===== src/rtl/stopwatch_pkg.sv =====
// Shared types and carry-chain helper for the lap stopwatch.
// Latency: n/a (types and a pure combinational function).
// Backpressure: n/a.
package stopwatch_pkg;

    // The fields are wide enough for any sensible HOURS_WRAP / MS_PER_SEC.
    // The top narrows them to its own HW / MSW widths at the ports.
    localparam int SW_HOURS_W = 8;
    localparam int SW_MSECS_W = 16;

    typedef enum logic [1:0] {
        READY  = 2'd0,
        RUN    = 2'd1,
        PAUSED = 2'd2
    } sw_state_t;

    typedef struct packed {
        logic [SW_HOURS_W-1:0] hours;
        logic [5:0]            mins;
        logic [5:0]            secs;
        logic [SW_MSECS_W-1:0] msecs;
    } sw_time_t;

    typedef struct packed {
        sw_time_t t;
        logic     wrap;
    } sw_inc_t;

    // One ms tick with the full carry chain resolved in a single step.
    // hour_max / ms_max are the last legal values (HOURS_WRAP-1, MS_PER_SEC-1).
    function automatic sw_inc_t inc_time(input sw_time_t              cur,
                                         input logic [SW_HOURS_W-1:0] hour_max,
                                         input logic [SW_MSECS_W-1:0] ms_max);
        sw_inc_t r;
        r.t    = cur;
        r.wrap = 1'b0;
        if (cur.msecs != ms_max) begin
            r.t.msecs = cur.msecs + 1'b1;
        end else begin
            r.t.msecs = '0;
            if (cur.secs != 6'd59) begin
                r.t.secs = cur.secs + 1'b1;
            end else begin
                r.t.secs = '0;
                if (cur.mins != 6'd59) begin
                    r.t.mins = cur.mins + 1'b1;
                end else begin
                    r.t.mins = '0;
                    if (cur.hours != hour_max) begin
                        r.t.hours = cur.hours + 1'b1;
                    end else begin
                        r.t.hours = '0;
                        r.wrap    = 1'b1;
                    end
                end
            end
        end
        return r;
    endfunction

endpackage


===== src/rtl/lap_fifo.sv =====
// Synchronous show-ahead FIFO holding captured lap times.
// Latency: push visible at head the cycle after the push edge; pop advances head in one edge.
// Backpressure: push while full is dropped unless a pop happens the same edge; pop while empty ignored.
//
// Ports: Clock_1MSec / Reset (sync, active-high); clear empties the FIFO;
//        push/wdat write, pop removes head; head/valid show-ahead output;
//        count = entries held, full = count == DEPTH.
module lap_fifo #(
    parameter  int WIDTH = 8,
    parameter  int DEPTH = 8,
    localparam int AW    = $clog2(DEPTH),
    localparam int CW    = $clog2(DEPTH + 1)
) (
    input  logic             Clock_1MSec,
    input  logic             Reset,
    input  logic             clear,
    input  logic             push,
    input  logic [WIDTH-1:0] wdat,
    input  logic             pop,
    output logic [WIDTH-1:0] head,
    output logic             valid,
    output logic             full,
    output logic [CW-1:0]    count
);

    logic [WIDTH-1:0] mem [DEPTH];
    logic [AW-1:0]    wr_ptr;
    logic [AW-1:0]    rd_ptr;
    logic             do_pop;
    logic             do_push;

    assign valid   = (count != '0);
    assign full    = (count == CW'(DEPTH));
    assign do_pop  = pop && valid;
    // When full, a same-edge pop frees the slot the push writes into
    // (wr_ptr == rd_ptr), so the oldest entry is replaced in order.
    assign do_push = push && (!full || do_pop);
    assign head    = valid ? mem[rd_ptr] : '0;

    always_ff @(posedge Clock_1MSec) begin
        if (do_push) begin
            mem[wr_ptr] <= wdat;
        end
    end

    always_ff @(posedge Clock_1MSec) begin
        if (Reset || clear) begin
            wr_ptr <= '0;
            rd_ptr <= '0;
            count  <= '0;
        end else begin
            if (do_push) wr_ptr <= wr_ptr + 1'b1;
            if (do_pop)  rd_ptr <= rd_ptr + 1'b1;
            case ({do_push, do_pop})
                2'b10:   count <= count + 1'b1;
                2'b01:   count <= count - 1'b1;
                default: count <= count;
            endcase
        end
    end

endmodule


===== src/rtl/lap_stopwatch.sv =====
// HH:MM:SS.mmm stopwatch on the 1 ms clock with pause/resume and lap capture FIFO.
// Latency: time advances one tick per RUN cycle; laps visible at Lap_* the cycle after capture.
// Backpressure: laps captured while the FIFO is full (and not popped) are dropped and flag Lap_Overflow.
//
// Ports: Clock_1MSec / Reset (sync, active-high); Start_S, Stop_S, Reset_S, Lap_S commands;
//        Control=1 freezes the block; Lap_Rd pops the lap FIFO head;
//        Hours_S/Mins_S/Secs_S/MSecs_S running time, Running, Wrap pulse;
//        Lap_* FIFO head, Lap_Valid, Lap_Count, sticky Lap_Overflow.
module lap_stopwatch
    import stopwatch_pkg::*;
#(
    parameter  int HOURS_WRAP = 12,
    parameter  int MS_PER_SEC = 1000,
    parameter  int LAP_DEPTH  = 8,
    localparam int HW         = $clog2(HOURS_WRAP),
    localparam int MSW        = $clog2(MS_PER_SEC),
    localparam int CW         = $clog2(LAP_DEPTH + 1)
) (
    input  logic           Clock_1MSec,
    input  logic           Reset,
    input  logic           Start_S,
    input  logic           Stop_S,
    input  logic           Reset_S,
    input  logic           Lap_S,
    input  logic           Control,
    input  logic           Lap_Rd,
    output logic [HW-1:0]  Hours_S,
    output logic [5:0]     Mins_S,
    output logic [5:0]     Secs_S,
    output logic [MSW-1:0] MSecs_S,
    output logic           Running,
    output logic           Wrap,
    output logic [HW-1:0]  Lap_Hours,
    output logic [5:0]     Lap_Mins,
    output logic [5:0]     Lap_Secs,
    output logic [MSW-1:0] Lap_MSecs,
    output logic           Lap_Valid,
    output logic [CW-1:0]  Lap_Count,
    output logic           Lap_Overflow
);

    localparam int LW = HW + 12 + MSW;
    localparam logic [SW_HOURS_W-1:0] H_MAX  = SW_HOURS_W'(HOURS_WRAP - 1);
    localparam logic [SW_MSECS_W-1:0] MS_MAX = SW_MSECS_W'(MS_PER_SEC - 1);

    sw_state_t     state;
    sw_time_t      time_q;
    sw_inc_t       inc_r;
    logic          running_q;
    logic          wrap_q;
    logic          ovf_q;

    logic          cmd_en;
    logic          clear_req;
    logic          lap_req;
    logic          pop_req;
    logic          lap_drop;
    logic          fifo_full;
    logic [LW-1:0] lap_wdat;
    logic [LW-1:0] lap_head;

    assign inc_r = inc_time(time_q, H_MAX, MS_MAX);

    // Control=1 blocks every command, including FIFO pops.
    assign cmd_en    = !Control;
    assign clear_req = cmd_en && (state == PAUSED) && Reset_S;
    // A lap captures the time shown before this edge's increment, even if
    // Stop_S arrives on the same cycle.
    assign lap_req   = cmd_en && (state == RUN) && Lap_S;
    assign pop_req   = cmd_en && !clear_req && Lap_Rd;
    assign lap_drop  = lap_req && fifo_full && !(pop_req && Lap_Valid);

    assign lap_wdat = {time_q.hours[HW-1:0], time_q.mins, time_q.secs, time_q.msecs[MSW-1:0]};

    lap_fifo #(
        .WIDTH (LW),
        .DEPTH (LAP_DEPTH)
    ) u_lap_fifo (
        .Clock_1MSec (Clock_1MSec),
        .Reset       (Reset),
        .clear       (clear_req),
        .push        (lap_req),
        .wdat        (lap_wdat),
        .pop         (pop_req),
        .head        (lap_head),
        .valid       (Lap_Valid),
        .full        (fifo_full),
        .count       (Lap_Count)
    );

    always_ff @(posedge Clock_1MSec) begin
        if (Reset) begin
            state     <= READY;
            time_q    <= '0;
            running_q <= 1'b0;
            wrap_q    <= 1'b0;
            ovf_q     <= 1'b0;
        end else begin
            wrap_q <= 1'b0;
            if (cmd_en) begin
                case (state)
                    READY: begin
                        // Higher-priority requests mask a start even though
                        // they have no effect of their own here.
                        if (Start_S && !Reset_S && !Stop_S) begin
                            state     <= RUN;
                            running_q <= 1'b1;
                        end
                    end
                    RUN: begin
                        if (Stop_S) begin
                            state     <= PAUSED;
                            running_q <= 1'b0;
                        end else begin
                            time_q <= inc_r.t;
                            wrap_q <= inc_r.wrap;
                        end
                        if (lap_drop) ovf_q <= 1'b1;
                    end
                    PAUSED: begin
                        if (Reset_S) begin
                            state  <= READY;
                            time_q <= '0;
                            ovf_q  <= 1'b0;
                        end else if (!Stop_S && Start_S) begin
                            state     <= RUN;
                            running_q <= 1'b1;
                        end
                    end
                    default: begin
                        state     <= READY;
                        running_q <= 1'b0;
                    end
                endcase
            end
        end
    end

    assign Hours_S      = time_q.hours[HW-1:0];
    assign Mins_S       = time_q.mins;
    assign Secs_S       = time_q.secs;
    assign MSecs_S      = time_q.msecs[MSW-1:0];
    assign Running      = running_q;
    assign Wrap         = wrap_q;
    assign Lap_Overflow = ovf_q;

    assign Lap_MSecs = lap_head[MSW-1:0];
    assign Lap_Secs  = lap_head[MSW+5:MSW];
    assign Lap_Mins  = lap_head[MSW+11:MSW+6];
    assign Lap_Hours = lap_head[LW-1:MSW+12];

endmodule


===== config.mk =====
export PLATFORM = ihp-sg13g2
export DESIGN_NAME = lap_stopwatch
export DESIGN_NICKNAME = d
export VERILOG_FILES = /design/src/rtl/stopwatch_pkg.sv /design/src/rtl/lap_fifo.sv /design/src/rtl/lap_stopwatch.sv
export SDC_FILE = /design/constraint.sdc
export NUM_CORES = 1
export LEC_CHECK = 0
export ABC_CLOCK_PERIOD_IN_PS = 1950
export BUFFER_PORTS_ARGS = -buffer_cell sg13g2_buf_4
export CAP_MARGIN = 20
export CORE_ASPECT_RATIO = 0.9
export CORE_UTILIZATION = 45
export CTS_BUF_LIST = sg13g2_buf_16
export CTS_CLUSTER_DIAMETER = 30
export CTS_CLUSTER_SIZE = 8
export DETAILED_ROUTE_END_ITERATION = 16
export PLACE_DENSITY = 0.68
export SYNTH_ARGS = -nofsm -noshare
export SYNTH_HDL_FRONTEND = slang
export SYNTH_SLANG_ARGS = --single-unit

===== constraint.sdc =====
create_clock -name Clock_1MSec -period 1.95 [get_ports Clock_1MSec]
set_input_delay 0.0975 -clock Clock_1MSec [delete_from_list [all_inputs] [get_ports Clock_1MSec]]
set_output_delay 0.0975 -clock Clock_1MSec [all_outputs]
set_load 0.02 [all_outputs]

======== Word-level counts from Yosys, hierarchy flattened ========
Memory sizes are Yosys's and may differ from the RTL's. A register that Yosys moved wholly into a read port is not among the register bits.
Cells that the tools add are included.
word-level totals
  bits in writable memories ............... 208
  logic and storage cells ................. 105
  register bits after elaboration ......... 51
  input port bits ......................... 8
  memories ................................ 1
  output and inout port bits .............. 60
cells by class
  reductions and logical operators ........ 33
  bitwise operators ....................... 2
  muxes and demuxes ....................... 30
  equality and inequality tests ........... 20
  add/subtract/negate cells ............... 8
memories
  name            depth  bits a word  read ports  clocked after Yosys merged registers in  write ports  RTL line        RTL
  u_lap_fifo.mem  8      26           1           1                                        1            lap_fifo.sv:26  logic [WIDTH-1:0] mem [DEPTH];
operators with widths
  operator               count
  $mux 36                2
  $pmux 36 s2            1
  $mux 26                1
  $mux 20                1
  $ne 2x2->1 const B     9
  $add 16x1->16 const B  1
  $mux 16                1
  $mux 8                 2
  $ne 16x10->1 const B   1
  $mux 14                1
  $logic_and 1x1->1      13
  $add 6x1->6 const B    2
  $mux 6                 2
  $ne 6x6->1 const B     2
  $reduce_and 4->1       3
  $reduce_and 5->1       2
  $mux 1                 9
  $add 8x1->8 const B    1
  $mux 2                 4
  $ne 8x4->1 const B     1
  $pmux 4 s2             1
  $reduce_and 7->1       1
  $reduce_or 7->1        1
  $add 3x1->3 const B    2
  other kinds (18)       29

======== Longest topological paths before layout ========
Gate-level depths: netlist of the first run.
  depth after elaboration ................. 11
  mapped depth ............................ 10

======== Modules after synthesis ========
From an unflattened synthesis of the first run, not the netlist that was laid out.
unflattened totals
  cell total of the unflattened synthesis .. 1,032
  area, all modules ....................... 23,983.3 µm²
by module, submodules not included
  module         cells each  area an instance (µm²)  times used
  lap_fifo       691         19,086.5                1
  lap_stopwatch  341         4,896.8                 1

======== Least setup slack after synthesis of the first run ========
OpenSTA, ideal clock, no wires.
  kind .................................... reg2reg
  from .................................... register u_lap_fifo.count[0]
  to ...................................... memory u_lap_fifo.mem[1][8] (netlist name)
  buffers on the path ..................... 4
  setup slack ............................. 0.541 ns
  arrival time ............................ 1.287 ns
  stages on the path, launching flop included .. 11
  data required time ...................... 1.828 ns
  cells stage by stage .................... dfrbpq_1 buf_4 nor3_1 and2_1 a21oi_2 and2_2 buf_8 nand2_1 buf_4 buf_8 mux2_1
on the way
  word-level cells in the longest chain between the ends .. 6
ends and longest elaborated chain
  what                                                  RTL line                        RTL
  from (decl)                                           lap_fifo.sv:23                  output logic [CW-1:0] count
  from (signal assigned)                                lap_fifo.sv:55                  2'b10: count <= count + 1'b1;
  from (signal assigned)                                lap_fifo.sv:56                  2'b01: count <= count - 1'b1;
  from (signal assigned)                                lap_fifo.sv:57                  default: count <= count;
  $eq 4x4->1 or $reduce_bool 4->1 (tied branches)       lap_fifo.sv:33, lap_fifo.sv:32
  $logic_not 1->1 or $logic_and 1x1->1 (tied branches)  lap_fifo.sv:37, lap_fifo.sv:34
  $logic_or 1x1->1 *                                    lap_fifo.sv:37                  assign do_push = push && (!full || do_pop);
  $logic_and 1x1->1 *                                   lap_fifo.sv:37
  $mux 1 *                                              lap_fifo.sv:41                  if (do_push) begin
  $mux 1 (implied by the code) *                        lap_fifo.sv:42                  mem[wr_ptr] <= wdat;
  to (decl)                                             lap_fifo.sv:26
Every way passes the cells marked *; elsewhere a longest branch is shown, timed or not.

======== Final worst setup path of the first run ========
  from .................................... register state[0]
  to ...................................... memory u_lap_fifo.mem[3][0] (netlist name)
on the way
  word-level cells in the longest chain between the ends .. 11
ends and longest elaborated chain
  what                            RTL line              RTL
  from (decl)                     lap_stopwatch.sv:46   sw_state_t state;
  from (signal assigned)          lap_stopwatch.sv:93   state <= READY;
  from (signal assigned)          lap_stopwatch.sv:106  state <= RUN;
  from (signal assigned)          lap_stopwatch.sv:112  state <= PAUSED;
  $eq 2x2->1                      lap_stopwatch.sv:66   assign clear_req = cmd_en && (state == PAUSED) && Reset_S;
  $logic_and 1x1->1 (2 in a row)  lap_stopwatch.sv:66
  $logic_not 1->1                 lap_stopwatch.sv:70   assign pop_req = cmd_en && !clear_req && Lap_Rd;
  $logic_and 1x1->1 (2 in a row)  lap_stopwatch.sv:70
  $logic_and 1x1->1               lap_fifo.sv:34        assign do_pop = pop && valid;
  $logic_or 1x1->1                lap_fifo.sv:37
  $logic_and 1x1->1 *             lap_fifo.sv:37
  $mux 1 *                        lap_fifo.sv:41
  $mux 1 (implied by the code) *  lap_fifo.sv:42
Marks and branches as above.

==> flow_summary.html, run 1 <==
<table>
<tr><th>Metric</th><th>Value</th></tr>
<tr><th colspan="2">Die</th></tr>
<tr><td>I/O pin count</td><td>68</td></tr>
<tr><td>Floorplan core area</td><td>around 51000 sq um</td></tr>
<tr><td>Num rows</td><td>56</td></tr>
<tr><td>Floorplan die height</td><td>252 microns</td></tr>
<tr><td>Full die area</td><td>approximately 69000 sq um</td></tr>
<tr><td>Initial core utilization</td><td>0.461</td></tr>
<tr><td>Tap Count</td><td>0</td></tr>
<tr><td>Die width</td><td>276 microns</td></tr>
<tr><th colspan="2">Clocking</th></tr>
<tr><td>Clock Pin Slew Worst Setup and Hold Paths</td><td>around 0.02 ns</td></tr>
<tr><td>Post-CTS setup-driven buffer insertion count</td><td>0</td></tr>
<tr><td>Sink Count</td><td>about 260</td></tr>
<tr><td>Clk Latency, worst-skew pair</td><td>around 0.31 ns</td></tr>
<tr><td>Number of levels in the clock H-tree</td><td>4</td></tr>
<tr><td>Clock Path Buffers</td><td>3</td></tr>
<tr><td>TritonCTS clock tree</td><td>built</td></tr>
<tr><td>Cell at the root of the clock tree</td><td>sg13g2_buf_16</td></tr>
<tr><td>Number of clock buffers inserted by TritonCTS</td><td>94</td></tr>
<tr><th colspan="2">Setup path</th></tr>
<tr><td>Slowest CP cell</td><td>sg13g2_nand3_1</td></tr>
<tr><td>Required time reported for the critical path endpoint</td><td>2.13 ns</td></tr>
<tr><td>Worst path arrival time</td><td>2.00 ns</td></tr>
<tr><td>Sort of element at the end of the critical path</td><td>register</td></tr>
<tr><td>Kind of critical path</td><td>reg2reg</td></tr>
<tr><td>Critical path peak fanout</td><td>8</td></tr>
<tr><td>Delay contributed by the slowest stage of the critical path</td><td>roughly 0.43 ns</td></tr>
<tr><td>Sequence of cells on the critical path</td><td>buf_1 &gt; nand3b_1 &gt; nand2_2 &gt; a21oi_2 &gt; and2_2 &gt; nand3_1 &gt; buf_4 &gt; mux2_2</td></tr>
<tr><td>Crit path launch type</td><td>register</td></tr>
<tr><th colspan="2">Logic synthesis</th></tr>
<tr><td>Count of cell types in the netlist</td><td>41</td></tr>
<tr><td>Number of warning messages in the yosys log</td><td>1</td></tr>
<tr><td>Main area contributors after synthesis</td><td>sg13g2_dfrbpq_1 55%, sg13g2_mux2_1 16%, sg13g2_mux4_1 8.5%</td></tr>
<tr><td>Number of synthesized register bits</td><td>roughly 260</td></tr>
<tr><td>Area fraction of the dominant cell type after synthesis</td><td>0.548</td></tr>
<tr><td>Most used DFF post-synth</td><td>sg13g2_dfrbpq_1</td></tr>
<tr><td>Mapped Avg Cell Area</td><td>23.3 sq um</td></tr>
<tr><td>Gate count after technology mapping</td><td>1006</td></tr>
<tr><td>Cell type contributing the most total cell area after synthesis</td><td>sg13g2_dfrbpq_1</td></tr>
<tr><td>Register area share after synthesis</td><td>0.548</td></tr>
<tr><td>Syn Std Cell Area</td><td>about 23000 sq um</td></tr>
<tr><th colspan="2">Finish</th></tr>
<tr><td>Total of fill cells in the finished design</td><td>2405</td></tr>
<tr><td>Final Core Density</td><td>0.600</td></tr>
<tr><td>Fraction of final layout cells sized beyond drive strength 1</td><td>0.168</td></tr>
<tr><td>Antenna diode count</td><td>0</td></tr>
<tr><td>Net count of the finished layout</td><td>~1.4k</td></tr>
<tr><td>Layout Area Growth over Synthesis</td><td>30.1%</td></tr>
<tr><th colspan="2">Timing</th></tr>
<tr><td>Peak Freq</td><td>0.550 GHz</td></tr>
<tr><td>Max-fanout violation count</td><td>1</td></tr>
<tr><td>RSZ-0062 raised after global routing</td><td>no</td></tr>
<tr><td>Worst slew slack as a fraction of its limit</td><td>0.800</td></tr>
<tr><td>Final setup violation count</td><td>0</td></tr>
<tr><td>Minimum clock period</td><td>1.82 ns</td></tr>
<tr><td>Slew at the pin with the worst max-slew slack</td><td>0.502 ns</td></tr>
<tr><td>Final period util</td><td>0.932</td></tr>
<tr><td>Aggregate negative setup slack</td><td>0 ns</td></tr>
<tr><td>Clk_skew</td><td>approximately 0.0059 ns</td></tr>
<tr><td>Final slew viol count</td><td>0</td></tr>
<tr><td>Final hold violation count</td><td>0</td></tr>
<tr><td>Least setup slack across all paths after layout</td><td>between 0.1 and 0.15 ns</td></tr>
<tr><th colspan="2">Placement</th></tr>
<tr><td>DP Wirelength</td><td>around 30000 microns</td></tr>
<tr><td>Place WS</td><td>0.154 ns</td></tr>
<tr><td>Total of buffers placed on input and output ports</td><td>between 60 and 70</td></tr>
<tr><td>Routability cong.</td><td>between 0.5 and 0.6</td></tr>
<tr><th colspan="2">Pwr</th></tr>
<tr><td>Max rail drop VDD</td><td>~9600 uV</td></tr>
<tr><td>Lkg Pwr</td><td>around 1.5 uW</td></tr>
<tr><td>Power Dens Cells</td><td>approximately 570 nW/um^2</td></tr>
<tr><th colspan="2">Detailed routing</th></tr>
<tr><td>Total wirelength of the detailed-routed design</td><td>~40000 microns</td></tr>
<tr><td>Remaining design rule violation count</td><td>0</td></tr>
<tr><td>Detail-routed net length per standard cell</td><td>approximately 27 microns</td></tr>
<tr><td>Final antenna-violating net count</td><td>0</td></tr>
<tr><td>Starting DRC count in detailed routing</td><td>roughly 280</td></tr>
<tr><td>Routed vias/inst</td><td>between 5 and 6</td></tr>
<tr><td>First-pass detailed-route iteration total</td><td>6</td></tr>
<tr><td>Via Count</td><td>~8.1k</td></tr>
<tr><th colspan="2">Hold path</th></tr>
<tr><td>Type of the most critical hold path</td><td>in2reg</td></tr>
<tr><th colspan="2">Global routing</th></tr>
<tr><td>Global-route usage over all layers</td><td>0.0776</td></tr>
<tr><td>Number of antenna violations at the first check in global routing</td><td>0</td></tr>
<tr><td>Vias in the first global route</td><td>~9k</td></tr>
<tr><td>First-pass GRT wire length</td><td>~63000 microns</td></tr>
<tr><td>Pin count of the biggest net entering global routing</td><td>17</td></tr>
<tr><td>GR Overflow Total</td><td>0</td></tr>
<tr><th colspan="2">Run status</th></tr>
<tr><td>Result of the run</td><td>finished with violations</td></tr>
<tr><td>Failing checks</td><td>fanout limit</td></tr>
<tr><th colspan="2">Job</th></tr>
<tr><td>Max cap viols</td><td>0</td></tr>
</table>
-- sequential cells by signal (all words and copies together), names as in the netlist, named ones only --
register / flops
u_lap_fifo.wr_ptr: 3
MSecs_S: 10
u_lap_fifo.count: 4
Wrap: 1
u_lap_fifo.rd_ptr: 3
Mins_S: 6
u_lap_fifo.mem: 208
Lap_Overflow: 1
state: 2
Running: 1
Hours_S: 4
Secs_S: 6
time_q: 10
-- path summary, 6_finish.rpt --
kind                                   start              endpoint  slack [ns]  cells past startpoint
worst max register to register      state[0]  u_lap_fifo.mem[3][0]        0.13                      8
worst min-delay path                 Reset_S               Running        0.06                      3
worst max-delay path                state[0]  u_lap_fifo.mem[3][0]        0.13                      8
worst min register to register  Lap_Overflow          Lap_Overflow        0.30                      2
-- final cells by class --
class	count	area [sq um]	area share
clock buffers	97	4400	0.144
inverters	19	105	0.00345
repair buffers	170	1830	0.0601
flip-flops and latches	262	12800	0.421
multi-input cells	603	9020	0.296
clock inverters	53	388	0.0127
tie cells	262	1900	0.0624
-- metrics by stage --
step	area [sq um]	hold slack, ns	cells	total power, uW
finish	30500	0.0574	1466	17400
global route	30500	0.0229	1466	17700
CTS	30500	0.0173	1466	17400
detailed placement	25700	0.269	1314	7470
global placement	25700	0.266	1314	7470
floorplan	25300	0.226	1267	7440
-- routing by layer --
layer / vias up / wire length [microns] / track usage
Metal3: 75 / 18400 / 0.129
Metal4: 0 / 393 / 0
Metal1: 4415 / - / -
Metal5: - / 0 / 0
Metal2: 3571 / 21400 / 0.188
-- power by group --
group	internal, uW	switching [uW]
Clock	7330	2590
Combinational	31.2	100
Sequential	7300	1.75
Total	14700	2700
-- cell usage after synthesis (all sizes together), types with 6 or more instances --
cell type / number
dfrbpq: 262
mux2: 209
buf: 121
nor2: 55
mux4: 52
a21oi: 51
nand2: 46
nand2b: 34
o21ai: 21
inv: 19
nand3: 16
nor2b: 15
nor3: 14
and2: 13
nand4: 12
xnor2: 12
xor2: 10
a22oi: 8
a21o: 7
nor4: 6
or2: 6
-- worst max-delay path: cells and delay by family, from the launching register on --
family                 cells  cell delay [ns]
AOI/OAI and AO/OA          1             0.12
muxes                      1             0.16
DFF                        1             0.17
and+or+nand+nor            4             0.86
buffers and inverters      2             0.38
-- repair_timing --
action                                 4_1_cts  5_1_grt
pin swaps                                    0        1
hold buffers                                 2        0
endpoints found under the hold margin        3        0
setup endpoints to repair                    9        8
gates resized for setup                      1        2
gates cloned                                 0        0
-- cell families (layout without fill, tap and decap cells) --
group | after synthesis | in the layout | synth area share
AO/OA/AOI/OAI | 88 | 88 | 0.0362
flip-flops | 262 | 262 | 0.548
AND/OR/NAND/NOR | 232 | 232 | 0.0882
multiplexers | 261 | 261 | 0.247
buffers and inverters | 140 | 339 | 0.0673
XOR/XNOR | 22 | 22 | 0.0136
other | 1 | 262 | 0.000310
-- placed cells by master, fill, tap and decap left out, drive strengths merged, types with 34 or more instances in the layout --
| master | synthesis | layout |
|---|---|---|
| buf | 121 | 265 |
| dfrbpq | 262 | 262 |
| tiehi | 1 | 262 |
| mux2 | 209 | 209 |
| inv | 19 | 72 |
| nor2 | 55 | 55 |
| mux4 | 52 | 52 |
| a21oi | 51 | 51 |
| nand2 | 46 | 46 |
| nand2b | 34 | 34 |
Note: power is estimated with default switching activity, not from simulation.
==> run 2: changes to the inputs <==
--- a/config.mk
+++ b/config.mk
@@ -14,6 +14,7 @@
 export CTS_CLUSTER_DIAMETER = 30
 export CTS_CLUSTER_SIZE = 8
 export DETAILED_ROUTE_END_ITERATION = 16
+export GPL_TIMING_DRIVEN = 0
 export PLACE_DENSITY = 0.68
 export SYNTH_ARGS = -nofsm -noshare
 export SYNTH_HDL_FRONTEND = slang
==> flow_summary.html, run 2 (synthesized netlist as in run 1, its figures left out) <==
<table>
<tr><th>Metric</th><th>Value</th></tr>
<tr><th colspan="2">Run status</th></tr>
<tr><td>Result of the run</td><td>finished with violations</td></tr>
<tr><td>Failing checks</td><td>fanout limit</td></tr>
<tr><th colspan="2">Die</th></tr>
<tr><td>Floorplan die height</td><td>252 microns</td></tr>
<tr><td>Num rows</td><td>56</td></tr>
<tr><td>Tap Count</td><td>0</td></tr>
<tr><td>Full die area</td><td>approximately 69000 sq um</td></tr>
<tr><td>I/O pin count</td><td>~70</td></tr>
<tr><td>Initial core utilization</td><td>0.461</td></tr>
<tr><td>Floorplan core area</td><td>50800 sq um</td></tr>
<tr><td>Die width</td><td>approximately 280 microns</td></tr>
<tr><th colspan="2">Timing</th></tr>
<tr><td>RSZ-0062 raised after global routing</td><td>no</td></tr>
<tr><td>Minimum clock period</td><td>1.84 ns</td></tr>
<tr><td>WHS</td><td>between 0.03 and 0.04 ns</td></tr>
<tr><td>Final hold violation count</td><td>0</td></tr>
<tr><td>Worst slew slack as a fraction of its limit</td><td>0.875</td></tr>
<tr><td>Max-fanout violation count</td><td>1</td></tr>
<tr><td>Peak Freq</td><td>between 0.5 and 0.6 GHz</td></tr>
<tr><td>Slew at the pin with the worst max-slew slack</td><td>around 0.31 ns</td></tr>
<tr><td>Final period util</td><td>0.944</td></tr>
<tr><td>Final setup violation count</td><td>0</td></tr>
<tr><td>Clk_skew</td><td>approximately 0.0096 ns</td></tr>
<tr><td>Final slew viol count</td><td>0</td></tr>
<tr><td>Aggregate negative setup slack</td><td>0 ns</td></tr>
<tr><th colspan="2">Clocking</th></tr>
<tr><td>Cell at the root of the clock tree</td><td>sg13g2_buf_16</td></tr>
<tr><td>Clock Pin Slew Worst Setup and Hold Paths</td><td>0.02 ns</td></tr>
<tr><td>Number of levels in the clock H-tree</td><td>4</td></tr>
<tr><td>Number of clock buffers inserted by TritonCTS</td><td>between 90 and 100</td></tr>
<tr><td>Clock Path Buffers</td><td>3</td></tr>
<tr><td>Clk Latency, worst-skew pair</td><td>a little over 0.3 ns</td></tr>
<tr><td>Sink Count</td><td>around 260</td></tr>
<tr><td>TritonCTS clock tree</td><td>built</td></tr>
<tr><th colspan="2">Hold path</th></tr>
<tr><td>Type of the most critical hold path</td><td>in2reg</td></tr>
<tr><th colspan="2">Detailed routing</th></tr>
<tr><td>Remaining design rule violation count</td><td>0</td></tr>
<tr><td>Detailed-routing wirelength on Metal2</td><td>~23000 microns</td></tr>
<tr><td>Routed vias/inst</td><td>5.49</td></tr>
<tr><td>Wire length on Metal4</td><td>roughly 600 microns</td></tr>
<tr><td>Metal3 WL</td><td>~23000 microns</td></tr>
<tr><td>Via Count</td><td>about 8.6k</td></tr>
<tr><td>Final antenna-violating net count</td><td>0</td></tr>
<tr><td>Starting DRC count in detailed routing</td><td>355</td></tr>
<tr><td>Total wirelength of the detailed-routed design</td><td>around 47000 microns</td></tr>
<tr><td>First-pass detailed-route iteration total</td><td>4</td></tr>
<tr><td>Detail-routed net length per standard cell</td><td>between 30 and 40 microns</td></tr>
<tr><th colspan="2">Global routing</th></tr>
<tr><td>GR Overflow Total</td><td>0</td></tr>
<tr><td>Pin count of the biggest net entering global routing</td><td>17</td></tr>
<tr><td>Global-route usage over all layers</td><td>0.0907</td></tr>
<tr><td>Vias in the first global route</td><td>roughly 9.6k</td></tr>
<tr><td>Number of antenna violations at the first check in global routing</td><td>0</td></tr>
<tr><td>First-pass GRT wire length</td><td>71000 microns</td></tr>
<tr><th colspan="2">Finish</th></tr>
<tr><td>Net count of the finished layout</td><td>approximately 1.5k</td></tr>
<tr><td>Most flops, register</td><td>u_lap_fifo.mem</td></tr>
<tr><td>Antenna diode count</td><td>0</td></tr>
<tr><td>Fraction of final layout cells sized beyond drive strength 1</td><td>0.181</td></tr>
<tr><td>Post-route cell area</td><td>between 30000 and 40000 sq um</td></tr>
<tr><td>Layout Area Growth over Synthesis</td><td>35.6%</td></tr>
<tr><td>Most common cell after layout, fill and taps aside</td><td>sg13g2_tiehi</td></tr>
<tr><td>Top library cells by usage in the layout, fill and taps aside</td><td>262 x sg13g2_tiehi, 261 x sg13g2_dfrbpq_1, 203 x sg13g2_mux2_1</td></tr>
<tr><td>Total of fill cells in the finished design</td><td>approximately 2.3k</td></tr>
<tr><td>Flip-flop count of the largest register after layout</td><td>around 210</td></tr>
<tr><th colspan="2">Pwr</th></tr>
<tr><td>Total power consumption of the routed design</td><td>17400 uW</td></tr>
<tr><td>Power Dens Cells</td><td>~550 nW/um^2</td></tr>
<tr><td>Lkg Pwr</td><td>between 1 and 1.5 uW</td></tr>
<tr><td>Max rail drop VDD</td><td>6590 uV</td></tr>
<tr><th colspan="2">Setup path</th></tr>
<tr><td>Crit path launch type</td><td>register</td></tr>
<tr><td>Sequence of cells on the critical path</td><td>buf_16 &gt; buf_2 &gt; nor2b_2 &gt; nand3b_1 &gt; a21oi_2 &gt; and2_2 &gt; buf_8 &gt; nand3_1 &gt; buf_8 &gt; buf_16 &gt; buf_2 &gt; mux2_1</td></tr>
<tr><td>Delay contributed by the slowest stage of the critical path</td><td>between 0.2 and 0.25 ns</td></tr>
<tr><td>Slowest CP cell</td><td>sg13g2_dfrbpq_1</td></tr>
<tr><td>Worst path arrival time</td><td>just over 2 ns</td></tr>
<tr><td>Sort of element at the end of the critical path</td><td>register</td></tr>
<tr><td>Critical path peak fanout</td><td>8</td></tr>
<tr><td>Kind of critical path</td><td>reg2reg</td></tr>
<tr><td>Required time reported for the critical path endpoint</td><td>2.13 ns</td></tr>
<tr><th colspan="2">Job</th></tr>
<tr><td>Max cap viols</td><td>0</td></tr>
<tr><th colspan="2">Placement</th></tr>
<tr><td>DP Wirelength</td><td>around 35000 microns</td></tr>
<tr><td>Cell area after placement</td><td>between 20000 and 30000 sq um</td></tr>
<tr><td>Routability cong.</td><td>0.496</td></tr>
<tr><td>Total of buffers placed on input and output ports</td><td>67</td></tr>
</table>
run 2: cell types whose count changed in the layout (fill, tap and decap cells not counted), sizes merged:
cell and change:
dlygate4sd3 -1, inv -2, buf +97
run 2: metal layers:
metal / share of wire / GRT usage
Metal2: 0.50 / 0.205
Metal3: 0.49 / 0.161
Metal4: 0.013 / 0.00127
Metal5: 0.000042 / 0
run 2: layout make-up:
| cell class | instances | area [sq um] | share of cell area |
|---|---|---|---|
| Sequential cell | 262 | 12800 | 0.404 |
| Multi-Input combinational cell | 603 | 9030 | 0.284 |
| Clock buffer | 97 | 4400 | 0.138 |
| Tie cell | 262 | 1900 | 0.0598 |
| Timing Repair Buffer | 147 | 1660 | 0.0524 |
| Buffer | 119 | 1460 | 0.0460 |
| Clock inverter | 51 | 377 | 0.0119 |
| Inverter | 19 | 105 | 0.00331 |
run 2: path summary, 6_finish.rpt:
| kind | startpoint | slack, ns | cells past startpoint | endpoint |
|---|---|---|---|---|
| worst max-delay path | state[0] | 0.11 | 12 | u_lap_fifo.mem[7][24] |
| worst min-delay path | Reset | 0.04 | 3 | Mins_S[4] |
| worst min register to register | Lap_Overflow | 0.29 | 2 | Lap_Overflow |
| worst max register to register | state[0] | 0.11 | 12 | u_lap_fifo.mem[7][24] |
run 2: where the power goes:
group / switching, uW / internal (uW)
Combinational: 108 / 38.8
Clock: 2610 / 7330
Sequential: 1.71 / 7300
run 2: critical path: cells and delay by family (launching register included):
kind | cells | cell delay, ns
simple gates | 4 | 0.53
compound gates | 1 | 0.12
flops | 1 | 0.21
buf+inv | 6 | 0.67
mux | 1 | 0.18
run 2: repair_timing:
action / 4_1_cts / 5_1_grt
hold buffers: 1 / 0
hold endpoints to repair: 1 / 0
endpoints found under the setup margin: 149 / 145
pin swaps: 1 / 2
setup buffers: 3 / 7
resized for setup: 28 / 14
run 2: through the flow:
stage | utilization | setup slack, ns | instances
after floorplan | - | 0.541 | 1267
after global placement | 0.518 | 0.213 | 1334
after detailed placement | 0.528 | -0.265 | 1403
after CTS | 0.624 | 0.00492 | 1554
after global routing | 0.626 | 0.00000822 | 1560
final | 0.626 | 0.109 | 1560
==> run 3: changes to the inputs <==
--- a/config.mk
+++ b/config.mk
@@ -15,7 +15,8 @@
 export CTS_CLUSTER_SIZE = 8
 export DETAILED_ROUTE_END_ITERATION = 16
 export GPL_TIMING_DRIVEN = 0
-export PLACE_DENSITY = 0.68
+export PLACE_DENSITY = 0.67
 export SYNTH_ARGS = -nofsm -noshare
 export SYNTH_HDL_FRONTEND = slang
+export SYNTH_HIERARCHICAL = 1
 export SYNTH_SLANG_ARGS = --single-unit
==> flow_summary.html, run 3 <==
<table>
<tr><th>Metric</th><th>Value</th></tr>
<tr><th colspan="2">Logic synthesis</th></tr>
<tr><td>Cell type contributing the most total cell area after synthesis</td><td>sg13g2_dfrbpq_1</td></tr>
<tr><td>Main area contributors after synthesis</td><td>sg13g2_dfrbpq_1 54%, sg13g2_mux2_1 16%, sg13g2_mux4_1 8.3%</td></tr>
<tr><td>Register area share after synthesis</td><td>0.535</td></tr>
<tr><td>Count of cell types in the netlist</td><td>40</td></tr>
<tr><td>Gate count after technology mapping</td><td>1032</td></tr>
<tr><td>Commonest cells post-synth</td><td>262 x sg13g2_dfrbpq_1, 209 x sg13g2_mux2_1, 68 x sg13g2_buf_1</td></tr>
<tr><td>Most instantiated library cell after synthesis</td><td>sg13g2_dfrbpq_1</td></tr>
<tr><td>Area fraction of the dominant cell type after synthesis</td><td>0.535</td></tr>
<tr><td>Syn Std Cell Area</td><td>24000 sq um</td></tr>
<tr><td>Mapped Avg Cell Area</td><td>about 23 sq um</td></tr>
<tr><td>Number of synthesized register bits</td><td>between 200 and 300</td></tr>
<tr><td>Most used DFF post-synth</td><td>sg13g2_dfrbpq_1</td></tr>
<tr><td>Number of warning messages in the yosys log</td><td>4</td></tr>
<tr><th colspan="2">Detailed routing</th></tr>
<tr><td>Remaining design rule violation count</td><td>0</td></tr>
<tr><td>Via Count</td><td>just over 9k</td></tr>
<tr><td>Starting DRC count in detailed routing</td><td>about 470</td></tr>
<tr><td>Total wirelength of the detailed-routed design</td><td>48900 microns</td></tr>
<tr><td>Final antenna-violating net count</td><td>0</td></tr>
<tr><td>Routed vias/inst</td><td>between 5 and 6</td></tr>
<tr><td>Detail-routed net length per standard cell</td><td>between 20 and 30 microns</td></tr>
<tr><td>First-pass detailed-route iteration total</td><td>5</td></tr>
<tr><th colspan="2">Clocking</th></tr>
<tr><td>Number of clock buffers inserted by TritonCTS</td><td>~100</td></tr>
<tr><td>Clk Latency, worst-skew pair</td><td>around 0.32 ns</td></tr>
<tr><td>Number of levels in the clock H-tree</td><td>4</td></tr>
<tr><td>Sink Count</td><td>~260</td></tr>
<tr><td>Cell at the root of the clock tree</td><td>sg13g2_buf_16</td></tr>
<tr><td>Clock Pin Slew Worst Setup and Hold Paths</td><td>~0.02 ns</td></tr>
<tr><td>Clock Path Buffers</td><td>3</td></tr>
<tr><td>TritonCTS clock tree</td><td>built</td></tr>
<tr><th colspan="2">Finish</th></tr>
<tr><td>Multi-input gate area</td><td>9220 sq um</td></tr>
<tr><td>Most flops, register</td><td>u_lap_fifo/mem</td></tr>
<tr><td>Total of fill cells in the finished design</td><td>~2.3k</td></tr>
<tr><td>Register area</td><td>approximately 13000 sq um</td></tr>
<tr><td>Post-route cell area</td><td>33500 sq um</td></tr>
<tr><td>Number of standard cells in the layout, taps in and fillers out</td><td>roughly 1.6k</td></tr>
<tr><td>Top library cells by usage in the layout, fill and taps aside</td><td>262 x sg13g2_tiehi, 251 x sg13g2_dfrbpq_1, 209 x sg13g2_mux2_1</td></tr>
<tr><td>Net count of the finished layout</td><td>between 1.5k and 2k</td></tr>
<tr><td>Layout Area Growth over Synthesis</td><td>39.8%</td></tr>
<tr><td>Antenna diode count</td><td>0</td></tr>
<tr><td>Fraction of final layout cells sized beyond drive strength 1</td><td>0.213</td></tr>
<tr><td>Most common cell after layout, fill and taps aside</td><td>sg13g2_tiehi</td></tr>
<tr><td>Flip-flop count of the largest register after layout</td><td>between 200 and 250</td></tr>
<tr><th colspan="2">Setup path</th></tr>
<tr><td>Critical path origin</td><td>MSecs_S[5]</td></tr>
<tr><td>Crit path launch type</td><td>register</td></tr>
<tr><td>Sort of element at the end of the critical path</td><td>register</td></tr>
<tr><td>Critical path peak fanout</td><td>8</td></tr>
<tr><td>Worst reg2reg path startpoint</td><td>MSecs_S[5]</td></tr>
<tr><td>Worst path arrival time</td><td>about 2.1 ns</td></tr>
<tr><td>Kind of critical path</td><td>reg2reg</td></tr>
<tr><td>Required time reported for the critical path endpoint</td><td>around 2.1 ns</td></tr>
<tr><th colspan="2">Die</th></tr>
<tr><td>Num rows</td><td>between 50 and 60</td></tr>
<tr><td>Full die area</td><td>slightly above 70000 sq um</td></tr>
<tr><td>Floorplan core area</td><td>approximately 52000 sq um</td></tr>
<tr><td>Tap Count</td><td>0</td></tr>
<tr><td>Die width</td><td>~280 microns</td></tr>
<tr><td>I/O pin count</td><td>68</td></tr>
<tr><td>Floorplan die height</td><td>~250 microns</td></tr>
<tr><td>Initial core utilization</td><td>0.458</td></tr>
<tr><th colspan="2">Placement</th></tr>
<tr><td>Cell area after placement</td><td>27200 sq um</td></tr>
<tr><td>DP Wirelength</td><td>approximately 34000 microns</td></tr>
<tr><td>Total of buffers placed on input and output ports</td><td>66</td></tr>
<tr><td>Number of cells after detailed placement</td><td>around 1.4k</td></tr>
<tr><td>Place WS</td><td>-0.647 ns</td></tr>
<tr><td>Routability cong.</td><td>approximately 0.47</td></tr>
<tr><th colspan="2">Run status</th></tr>
<tr><td>Result of the run</td><td>finished with violations</td></tr>
<tr><td>Failing checks</td><td>fanout limit</td></tr>
<tr><th colspan="2">Global routing</th></tr>
<tr><td>Pin count of the biggest net entering global routing</td><td>17</td></tr>
<tr><td>Vias in the first global route</td><td>about 10k</td></tr>
<tr><td>Global-route usage over all layers</td><td>0.0914</td></tr>
<tr><td>Number of antenna violations at the first check in global routing</td><td>0</td></tr>
<tr><td>First-pass GRT wire length</td><td>~74000 microns</td></tr>
<tr><td>GR Overflow Total</td><td>0</td></tr>
<tr><th colspan="2">Timing</th></tr>
<tr><td>Least setup slack across all paths after layout</td><td>0.0764 ns</td></tr>
<tr><td>Aggregate negative setup slack</td><td>0 ns</td></tr>
<tr><td>Final setup violation count</td><td>0</td></tr>
<tr><td>Clk_skew</td><td>around 0.0094 ns</td></tr>
<tr><td>Max-fanout violation count</td><td>1</td></tr>
<tr><td>Worst slew slack as a fraction of its limit</td><td>0.834</td></tr>
<tr><td>Slew at the pin with the worst max-slew slack</td><td>0.415 ns</td></tr>
<tr><td>Final slew viol count</td><td>0</td></tr>
<tr><td>Final hold violation count</td><td>0</td></tr>
<tr><td>Minimum clock period</td><td>about 1.9 ns</td></tr>
<tr><td>Peak Freq</td><td>around 0.53 GHz</td></tr>
<tr><td>Final period util</td><td>0.961</td></tr>
<tr><th colspan="2">Hold path</th></tr>
<tr><td>Type of the most critical hold path</td><td>in2reg</td></tr>
<tr><td>Hold path startpoint</td><td>Reset</td></tr>
<tr><th colspan="2">Job</th></tr>
<tr><td>Max cap viols</td><td>0</td></tr>
<tr><th colspan="2">Pwr</th></tr>
<tr><td>Power Dens Cells</td><td>between 500 and 600 nW/um^2</td></tr>
<tr><td>Lkg Pwr</td><td>about 1.5 uW</td></tr>
<tr><td>Max rail drop VDD</td><td>12600 uV</td></tr>
</table>
run 3: final timing paths:
path / to / cells past startpoint / slack (ns)
min reg2reg: Running / 2 / 0.30
max reg2reg: Secs_S[1] / 11 / 0.08
max: Secs_S[1] / 11 / 0.08
min: u_lap_fifo/count[2] / 4 / 0.06
run 3: layout make-up:
| type | instances | area share |
|---|---|---|
| Sequential cell | 262 | 0.383 |
| Multi-Input combinational cell | 596 | 0.275 |
| Clock buffer | 113 | 0.153 |
| Timing Repair Buffer | 169 | 0.0613 |
| Tie cell | 262 | 0.0567 |
| Buffer | 125 | 0.0502 |
| Clock inverter | 59 | 0.0131 |
| Inverter | 46 | 0.00747 |
run 3: worst max-delay path: stages (launching register included):
cell             delay (ns)
sg13g2_dfrbpq_2        0.22
sg13g2_and4_1          0.20
sg13g2_nand4_1         0.16
sg13g2_buf_4           0.12
sg13g2_buf_2           0.13
sg13g2_a221oi_1        0.23
sg13g2_buf_4           0.16
sg13g2_buf_4           0.12
sg13g2_buf_8           0.09
sg13g2_buf_4           0.11
sg13g2_nand3_1         0.10
sg13g2_a21oi_1         0.09
run 3: cell families (layout without fill, tap and decap cells):
group	Yosys count	count (layout)	synth area share
buf+inv	172	512	0.0803
compound gates	112	112	0.0484
other cells	2	262	0.000605
mux	261	261	0.241
simple gates	212	212	0.0882
xor+xnor	11	11	0.00666
flops	262	262	0.535
run 3: what timing repair did:
item	in CTS	in global routing
gates resized for setup	74	24
pin swaps	7	10
endpoints found under the hold margin	2	0
setup buffers	17	32
hold buffers	1	0
endpoints found under the setup margin	246	169
run 3: per-stage QoR:
stage	utilization	hold WS, ns	power, uW
6_report	0.641	0.0566	18900
2_1_floorplan	-	0.226	7470
4_1_cts	0.635	0.0289	18900
5_1_grt	0.641	0.0431	19300
3_5_place_dp	0.521	0.300	7510
3_3_place_gp	0.513	0.282	7500
run 3: power by group:
group          switching, uW  internal, uW
Clock                   2880          8530
Sequential              3.13          7300
Combinational            129          52.9
run 3: routing by layer:
layer	part of all wire	GRT usage	wire length, microns
Metal2	0.54	0.224	26500
Metal3	0.44	0.146	21300
Metal4	0.023	0.00211	1150
Metal5	0.000020	0	1
